### config.mk
export PLATFORM = ihp-sg13g2
export DESIGN_NAME = nibble_serial_add_ctrl
export DESIGN_NICKNAME = d
export VERILOG_FILES = /design/src/rtl/nibble_serial_add_ctrl.sv
export SDC_FILE = /design/constraint.sdc
export NUM_CORES = 1
export LEC_CHECK = 0
export BUFFER_PORTS_ARGS = -buffer_cell sg13g2_buf_2
export CORE_AREA = 20 20 130 133
export CTS_CLUSTER_DIAMETER = 200
export DETAILED_ROUTE_END_ITERATION = 8
export DIE_AREA = 0 0 150 153
export PLACE_DENSITY = 0.73
export SLEW_MARGIN = 30
export SYNTH_ARGS = -nofsm -noshare
export SYNTH_HDL_FRONTEND = slang
export SYNTH_SLANG_ARGS = --single-unit
export TNS_END_PERCENT = 5
### constraint.sdc
create_clock -name clk -period 3.05 [get_ports clk]
set_input_delay 0.61 -clock clk [delete_from_list [all_inputs] [get_ports clk]]
set_output_delay 0.61 -clock clk [all_outputs]
set_load 0.02 [all_outputs]
### src/rtl/nibble_serial_add_ctrl.sv
// Serial W-bit adder: one shared 4-bit adder slice is time-shared across the
// operand nibbles (LSB first) with the carry chained through a register.

module fourbit_adder (
    input  logic [3:0] a_i,
    input  logic [3:0] b_i,
    input  logic       c_i,
    output logic [3:0] sum_o,
    output logic       c_o
);
    assign {c_o, sum_o} = 5'(a_i) + 5'(b_i) + 5'(c_i);
endmodule

module nibble_serial_add_ctrl #(
    parameter int unsigned NIBBLES = 4
) (
    input  logic                 clk,
    input  logic                 rst,
    input  logic                 start,
    input  logic [4*NIBBLES-1:0] a_in,
    input  logic [4*NIBBLES-1:0] b_in,
    input  logic                 cin,
    output logic                 busy,
    output logic                 done,
    output logic [4*NIBBLES-1:0] sum_out,
    output logic                 cout
);
    localparam int unsigned W     = 4 * NIBBLES;
    localparam int unsigned IDX_W = (NIBBLES > 1) ? $clog2(NIBBLES) : 1;
    localparam int unsigned LAST  = NIBBLES - 1;

    typedef enum logic [1:0] {IDLE, RUN, DONE} state_t;

    state_t             state_q;
    logic [IDX_W-1:0]   idx_q;
    logic [W-1:0]       a_q;
    logic [W-1:0]       b_q;
    logic [W-1:0]       work_q;
    logic [W-1:0]       work_d;
    logic               carry_q;
    logic               busy_q;
    logic               done_q;
    logic [W-1:0]       sum_q;
    logic               cout_q;

    logic [3:0]         a_nib;
    logic [3:0]         b_nib;
    logic [3:0]         add_sum;
    logic               add_co;

    // Nibble select and work-register merge using constant slices only
    always_comb begin
        a_nib  = 4'h0;
        b_nib  = 4'h0;
        work_d = work_q;
        for (int i = 0; i < int'(NIBBLES); i++) begin
            if (idx_q == IDX_W'(i)) begin
                a_nib            = a_q[4*i +: 4];
                b_nib            = b_q[4*i +: 4];
                work_d[4*i +: 4] = add_sum;
            end
        end
    end

    fourbit_adder u_adder (
        .a_i   (a_nib),
        .b_i   (b_nib),
        .c_i   (carry_q),
        .sum_o (add_sum),
        .c_o   (add_co)
    );

    // Result is loaded on the last RUN edge so it is visible while done is high
    always_ff @(posedge clk) begin
        if (rst) begin
            state_q <= IDLE;
            idx_q   <= '0;
            a_q     <= '0;
            b_q     <= '0;
            work_q  <= '0;
            carry_q <= 1'b0;
            busy_q  <= 1'b0;
            done_q  <= 1'b0;
            sum_q   <= '0;
            cout_q  <= 1'b0;
        end else begin
            case (state_q)
                IDLE: begin
                    done_q <= 1'b0;
                    if (start) begin
                        a_q     <= a_in;
                        b_q     <= b_in;
                        carry_q <= cin;
                        idx_q   <= '0;
                        busy_q  <= 1'b1;
                        state_q <= RUN;
                    end
                end
                RUN: begin
                    work_q  <= work_d;
                    carry_q <= add_co;
                    idx_q   <= idx_q + IDX_W'(1);
                    if (idx_q == IDX_W'(LAST)) begin
                        sum_q   <= work_d;
                        cout_q  <= add_co;
                        done_q  <= 1'b1;
                        state_q <= DONE;
                    end
                end
                DONE: begin
                    done_q  <= 1'b0;
                    busy_q  <= 1'b0;
                    state_q <= IDLE;
                end
                default: begin
                    done_q  <= 1'b0;
                    busy_q  <= 1'b0;
                    state_q <= IDLE;
                end
            endcase
        end
    end

    assign busy    = busy_q;
    assign done    = done_q;
    assign sum_out = sum_q;
    assign cout    = cout_q;

endmodule

Word level (Yosys, flattened, before mapping)
Cells that the tools add are included.
{"block": "classes", "add_sub_neg": 3, "eq_ne": 6, "muxes": 21, "bitwise": 1, "n_reduce_logical": 9}
{"op": "$mux 4", "count": 12}
{"op": "$reduce_and 2->1", "count": 5}
{"op": "$pmux 2 s2", "count": 2}
{"op": "$mux 2", "count": 3}
{"op": "$add 4x4->5", "count": 1}
{"op": "$add 5x1->5", "count": 1}
{"op": "$eq 2x1->1 const B", "count": 2}
{"op": "$eq 2x2->1 const B", "count": 2}
{"op": "$logic_not 2->1", "count": 2}
{"op": "$ne 2x2->1 const B", "count": 2}
{"op": "$pmux 1 s2", "count": 2}
{"op": "$add 2x1->2 const B", "count": 1}
{"op": "$mux 1", "count": 2}
{"op": "$reduce_bool 2->1", "count": 1}
{"op": "$reduce_or 2->1", "count": 1}
{"op": "$not 1->1", "count": 1}
{"block": "totals", "register_bits": 72, "in_bits": 36}

Longest topological paths before layout
Gate-level depths: netlist (run 1).
{"block": "logic_depth", "word_depth": 8, "ltp_mapped": 8, "mapped_depth_nobuf": 6}

Modules after synthesis
A second synthesis (run 1) with hierarchy kept.
{"block": "hier_totals", "hier_cells": 347, "area_unflattened_um2": 6234.2}
{"module": "nibble_serial_add_ctrl", "instances": 1, "cells_per_inst": 326, "area_per_inst_um2": 5991.1, "seq_area_each_um2": 3331.2}
{"module": "fourbit_adder", "instances": 1, "cells_per_inst": 21, "area_per_inst_um2": 243.1, "seq_area_each_um2": 0.0}

Worst setup path after synthesis (run 1)
No wires, ideal clock.
{"block": "synth_path", "path_type": "in2reg", "start": "input port start", "end": "register a_q[0]", "setup_time_ns": 0.126, "arrival_time_ns": 1.233, "required_ns": 2.924, "slack_ns": 1.691, "stages": 6, "path_buffers": 2, "cell_sequence": "nor2b_1 -> nor2b_1 -> buf_1 -> buf_1 -> nand2_1 -> a21oi_1"}
{"block": "synth_between", "elab_chain_len": 1}
{"element": "start: declaration", "line": "19", "rtl": "input logic start,"}
{"element": "$reduce_and 2->1 (no line)"}
{"element": "end signal: assignment", "line": "91", "rtl": "a_q <= a_in;"}
{"element": "end: declaration", "line": "36", "rtl": "logic [W-1:0] a_q;"}
No other way between the ends.
A chain may end at the register's enable or synchronous reset.

Worst setup path in the final report (run 1)
{"block": "layout_path", "start": "register idx_q[0]", "end": "register sum_q[15] (netlist: sum_out[15])"}
{"block": "layout_between", "elab_chain_len": 8}
{"element": "start: declaration", "line": "35", "rtl": "logic [IDX_W-1:0] idx_q;"}
{"element": "start signal: assignment", "line": "102", "rtl": "idx_q <= idx_q + IDX_W'(1);"}
{"element": "$logic_not 2->1", "line": "57", "rtl": "if (idx_q == IDX_W'(i)) begin"}
{"element": "$mux 4 (4 in a row)", "line": "57"}
{"element": "$add 4x4->5", "line": "11", "rtl": "assign {c_o, sum_o} = 5'(a_i) + 5'(b_i) + 5'(c_i);"}
{"element": "$add 5x1->5", "line": "11"}
{"element": "$mux 4", "line": "57"}
{"element": "end signal: assignment", "line": "104", "rtl": "sum_q <= work_d;"}
{"element": "end: declaration", "line": "43", "rtl": "logic [W-1:0] sum_q;"}
Parallel ways exist; a longest one is shown, timed or not.

==> results of run 1 <==
-- sequential cells by signal (all words and copies together) (netlist names), 2 cells and up --
name	flops
b_q	16
a_q	16
idx_q	2
state_q	2
sum_out	16
work_q	12
-- logic make-up after synthesis --
group / share of synthesized area (%)
AO/OA/AOI/OAI: 12.1
other: 0.123
XOR/XNOR: 1.72
flip-flops: 56.5
buffers and inverters: 4.27
multiplexers: 5.17
AND/OR/NAND/NOR: 20.1
-- final cells by class --
class	count	area, um2
Clock buffer	17	392
Clock inverter	12	65.3
Fill cell	636	4690
Inverter	7	38.1
Multi-Input combinational cell	243	2310
Sequential cell	68	3330
Tie cell	68	494
Timing Repair Buffer	80	679
-- worst min-delay path, cell delays in order, from the launching register on --
cell,delay [ns]
dfrbpq_1,0.18
nand2_1,0.03
a21oi_1,0.05
-- cell usage after synthesis (all sizes together) --
cell type,count,area [um2]
nand2,96,697
dfrbpq,68,3330
a21oi,62,568
buf,24,214
nor2,24,178
nor2b,14,127
mux4,8,305
inv,7,38.1
xnor2,7,102
nand2b,6,54.4
nor3,5,45.4
a21o,4,50.8
o21ai,4,36.3
a22oi,3,32.5
a221oi,2,29.0
and2,2,18.1
and3,2,25.4
or2,2,18.1
nor4,1,10.9
or3,1,12.7
tiehi,1,7.26
-- worst max-delay path by stage --
stage | to | depth (start not counted)
floorplan | a_q[0]$_SDFFE_PP0P_ | 6
global placement | a_q[13]$_SDFFE_PP0P_ | 7
finish | sum_out[15]$_SDFFE_PP0P_ | 7
detailed placement | a_q[9]$_SDFFE_PP0P_ | 7
CTS | sum_out[15]$_SDFFE_PP0P_ | 7
global route | sum_out[15]$_SDFFE_PP0P_ | 7
-- metal layers --
layer	share of wire (%)	wire, um	vias to the layer above
Metal1	-	-	1432
Metal3	43	4420	16
Metal2	56	5700	1114
Metal5	0	0	-
Metal4	0.66	67	0
-- power by group through the flow --
stage / sequential [mW] / combinational [mW] / clock (mW)
floorplan: 1.26 / 0.0907 / 0
global placement: 1.27 / 0.122 / 0
detailed placement: 1.27 / 0.125 / 0
CTS: 1.26 / 0.125 / 0.673
global route: 1.26 / 0.141 / 0.712
finish: 1.26 / 0.126 / 0.656
==> results.cfg, run 1 <==
[clock_tree]
htreeDepth = 4
cts_resized = 0
cts_hold_buf = 0
path_clk_slew_ns = 0.03
cts_root_buffer = buf_4
clk_latency_ns = 0.33
cts_buffers = 17
post-cts-setup-buffers = 0
cts_sinks = 68
cts_tree = built
clockBufferDepth = 2

[hold_path]
hp-class = flop to flop
worstHoldStart = work_q[2]$_SDFFE_PP0P_
whs_endpoint = sum_out[2]$_SDFFE_PP0P_
whs_path_depth = 2

[timing]
whs_ns = 0.293
finalCritPeriodShare_pct = 57.7
tightest_slew_ns = 0.292
period_needed_ns = 1.76
max_freq_ghz = 0.568
drv_slew = 0
maxSlewHeadroom_pct = 88.3
worst_clock_skew_ns = 0.00362
finalHoldViolations = 0
setup_viol = 0
drv_fanout = 1
tns_ns = 0
rsz0062_at_grt = false
fin_ws_ns = 1.29

[final_layout]
fin_nets = 521
fin_cells = 495
design_area_mm2 = 0.00731
area_delta_synth_final_pct = 23.9
final_common_cell = nand2_1
drive_gt1_share_pct = 14.7
diodes = 0
mostFrequentLayoutCells = 96 x nand2_1, 68 x dfrbpq_1, 68 x tiehi
post-route-util_pct = 60.9

[yosys]
syn_inst = 343
ys_ff_latch = 68
yosysSeqAreaShare_pct = 56.5
syn_area_per_cell_um2 = 17.2
yosysUniqueCellTypes = 25
synth_warnings = 1
netlist_area_mm2 = 0.00590

[critical_path]
r2r_cells = 7
cpLargestDelayFamily = simple AND/OR/NAND/NOR gates
cp_num_buf_inv = 1
critical_path_arrival_ns = 1.95
cp.required_ns = 3.24
start_kind = flop
cp-end-kind = flop
max_stage_delay_ns = 0.37
critPathMaxFanout = 8
timing.rr.end = sum_out[15]$_SDFFE_PP0P_
critPathKind = flop to flop
path_cells = buf_1 > mux4_1 > o21ai_1 > a221oi_1 > or3_1 > and3_1 > nor3_1
r2r-start = idx_q[0]$_SDFFE_PP0P_
worstSetupStartpoint = idx_q[0]$_SDFFE_PP0P_
r2r_slack_ns = 1.29
critPathSlowestCell = mux4_1

[routing]
drtIter0Drc = 95
final_antenna_net_count = 0
drc = 0
vias_per_cell = 5.18
wl_mm = 10.2
wl_per_cell_um = 20.6
vias = 2562
firstDrtPassIters = 4

[power]
swShare_pct = 16.4
clkPwrFrac_pct = 32.2
fin_total_pwr_mw = 2.04
p_seq_share_pct = 61.6
pwr-share-comb_pct = 6.2
irDropWorstVdd_uv = 5880
p_leak_nw = 327
p_int_mw = 1.70
power_density_mw_per_mm2 = 279
switchingPower_mw = 0.334

[run]
drv_cap = 0

[floorplanning]
die_x_um = 150
io_pins = 55
initial_core_util_pct = 49.2
fp.dieH_um = 153
rows = 29
die_area_mm2 = 0.0230
taps = 0
core_mm2 = 0.0120

[place]
io_buffers = 54
pre_cts_ws_ns = 1.23
gp_congestion = 0.508
place_inst = 466
dpl-instance-area_mm2 = 0.00685
place_hpwl_mm = 8.06

[outcome]
status = finished, violations left
violations = fanout limit

[grt]
use_metal3_pct = 10.2
grt-busiest-layer = Metal2
grt_pass1_wl_mm = 16.9
use_metal4_pct = 0
grt_usage_pct = 6.43
grt_pass1_vias = 2805
grt_max_degree = 17
grt_overflow = 0
use_metal2_pct = 16.1
antenna_found_initial = 0
Note: power is estimated with default switching activity, not from simulation.
==> run 2, diff against run 1 <==
Settings changed: ABC_AREA set to 1, PLACE_DENSITY 0.73 to 0.76.
Clock period 3.05 ns to 1.5 ns, I/O delays scaled along.
==> results.cfg, run 2 <==
[yosys]
synth_commonest_cells = 71 x a21oi_1, 68 x dfrbpq_1, 68 x o21ai_1
post-synth-top-count-cell = a21oi_1
synth_top_area_share_pct = 56.1
synth_compound_area_share_pct = 23.1
yosysUniqueCellTypes = 23
synth_warnings = 1
synthTopCellsByArea = dfrbpq_1 56%, a21oi_1 11%, o21ai_1 10%
synth_top_cell_by_area = dfrbpq_1
yosys.area_share.simple_pct = 10.5
synthMuxAreaShare_pct = 0
netlist_area_mm2 = 0.00594
syn_inst = 377
yosysSeqAreaShare_pct = 56.1
synthXorXnorAreaFrac_pct = 1.47
synth_flop_cell = dfrbpq_1
ys_ff_latch = 68
syn_area_per_cell_um2 = 15.8
synth_comb_area_leader = compound AO/OA/AOI/OAI gates

[power]
p_leak_nw = 312
p_int_mw = 3.58
p_seq_share_pct = 59.6
switchingPower_mw = 0.839
irDropWorstVdd_uv = 13500
pwr-share-comb_pct = 9.7
fin_total_pwr_mw = 4.41
power_density_mw_per_mm2 = 580
swShare_pct = 19.0
clkPwrFrac_pct = 30.7

[clock_tree]
cts_hold_buf = 0
cts_root_buffer = buf_4
htreeDepth = 4
clk_latency_ns = 0.33
cts_buffers = 17
clockBufferDepth = 2
cts_sinks = 68
cts_tree = built
path_clk_slew_ns = 0.03

[routing]
vias_per_cell = 5.26
metal3_length_mm = 5.03
drtIter0Drc = 150
wl_per_cell_um = 20.6
wl_metal2_mm = 6.22
final_antenna_net_count = 0
wl_metal4_um = 199
vias = 2922
wl_mm = 11.4
firstDrtPassIters = 4
drc = 0

[outcome]
violations = fanout limit, setup timing
status = finished, violations left

[floorplanning]
initial_core_util_pct = 49.5
fp.dieH_um = 153
rows = 29
io_pins = 55
die_area_mm2 = 0.0230
taps = 0
die_x_um = 150
core_mm2 = 0.0120

[final_layout]
fillers = 630
design_area_mm2 = 0.00762
area_delta_synth_final_pct = 28.3
drive_gt1_share_pct = 18.4
fin_nets = 581
fin_cells = 555
diodes = 0
mostFrequentLayoutCells = 68 x o21ai_1, 68 x tiehi, 67 x a21oi_1
post-route-util_pct = 63.5

[timing]
tightest_slew_ns = 0.264
finalCritPeriodShare_pct = 101
rsz0062_at_grt = true
setup_viol = 4
maxSlewHeadroom_pct = 89.5
worst_clock_skew_ns = 0.00424
period_needed_ns = 1.52
drv_slew = 0
finalHoldViolations = 0
fin_ws_ns = -0.0211
drv_fanout = 1
max_freq_ghz = 0.657

[critical_path]
start_kind = flop
critical_path_arrival_ns = 1.73
cp.required_ns = 1.71
critPathKind = flop to flop
critPathMaxFanout = 7
cp-end-kind = flop

[place]
place_inst = 517
place_hpwl_mm = 8.96
dpl-instance-area_mm2 = 0.00705
io_buffers = 54
pre_cts_ws_ns = -0.0421
gp_congestion = 0.497

[grt]
grt_overflow = 0
antenna_found_initial = 0
grt_pass1_vias = 3002
grt_usage_pct = 7.13
grt_pass1_wl_mm = 18.4
grt_max_degree = 17

[run]
drv_cap = 0

[hold_path]
hp-class = primary input to flop
-- run 2: cell count changes after synthesis, sizes merged, moves of 4 or more --
cell,delta
a21o,-4
nor2,-10
nor2b,-8
o21ai,+64
xor2,+4
mux4,-8
xnor2,-5
inv,+47
nand2,-56
a21oi,+9
nor3,-4
nand3,+11
-- run 2: final timing paths --
path / start / end / slack, ns / depth (start not counted)
hold / removal: rst / carry_q$_SDFFE_PP0P_ / 0.12 / 2
hold reg to reg: sum_out[12]$_SDFFE_PP0P_ / sum_out[12]$_SDFFE_PP0P_ / 0.29 / 2
setup reg to reg: idx_q[0]$_SDFFE_PP0P_ / work_q[3]$_SDFFE_PP0P_ / -0.02 / 14
setup / recovery: idx_q[0]$_SDFFE_PP0P_ / work_q[3]$_SDFFE_PP0P_ / -0.02 / 14
-- run 2: power by group through the flow --
stage	Sequential (mW)	Clock [mW]	Combinational, mW
2_1_floorplan	2.64	0	0.275
3_5_place_dp	2.66	0	0.397
3_3_place_gp	2.65	0	0.384
4_1_cts	2.63	1.38	0.404
6_report	2.63	1.36	0.427
5_1_grt	2.64	1.46	0.481
-- run 2: worst max-delay path, cell delays in order, from the launching register on --
cell and delay (ns):
dfrbpq_2 0.23, inv_4 0.05, nor2_2 0.15, nand2_1 0.08, nand2_1 0.05, nor2_1 0.05, nor2_1 0.10, a21oi_2 0.05
o21ai_1 0.14, nand2_1 0.11, buf_1 0.09, nand3_1 0.07, nand3_1 0.10, nand2_1 0.07, a21oi_1 0.06
-- run 2: per-stage QoR --
step	TNS [ns]	hold WS, ns
after global routing	-1.91	0.0906
after detailed placement	-0.221	0.282
after global placement	-0.0746	0.280
final	-0.0453	0.117
after floorplan	0	0.271
after CTS	0	0.105
-- run 2: kinds of logic (layout without fill, tap and decap cells) --
| logic type | after synthesis | in the layout |
|---|---|---|
| DFF | 68 | 68 |
| other | 1 | 68 |
| xor gates and xnor gates | 6 | 6 |
| and+or+nand+nor | 77 | 77 |
| AOI/OAI and AO/OA | 148 | 148 |
| buffers and inverters | 77 | 188 |
-- run 2: per-layer routing --
metal	track usage, %	part of all wire (%)
Metal5	0	0
Metal4	0.0986	1.7
Metal3	11.0	44
Metal2	18.1	54
-- run 2: what timing repair did --
action,4_1_cts,5_1_grt
gates cloned,0,0
resized for setup,1,11
setup buffers,1,8
setup endpoints to repair,8,29
pin swaps,0,8
-- run 2: area by class of cell --
cell class / instances / area [um2] / share of cell area [%]
Timing Repair Buffer: 105 / 907 / 11.9
Clock inverter: 12 / 65.3 / 0.858
Multi-Input combinational cell: 231 / 2120 / 27.8
Clock buffer: 17 / 392 / 5.15
Tie cell: 68 / 494 / 6.48
Sequential cell: 68 / 3330 / 43.8
Inverter: 54 / 305 / 4.00
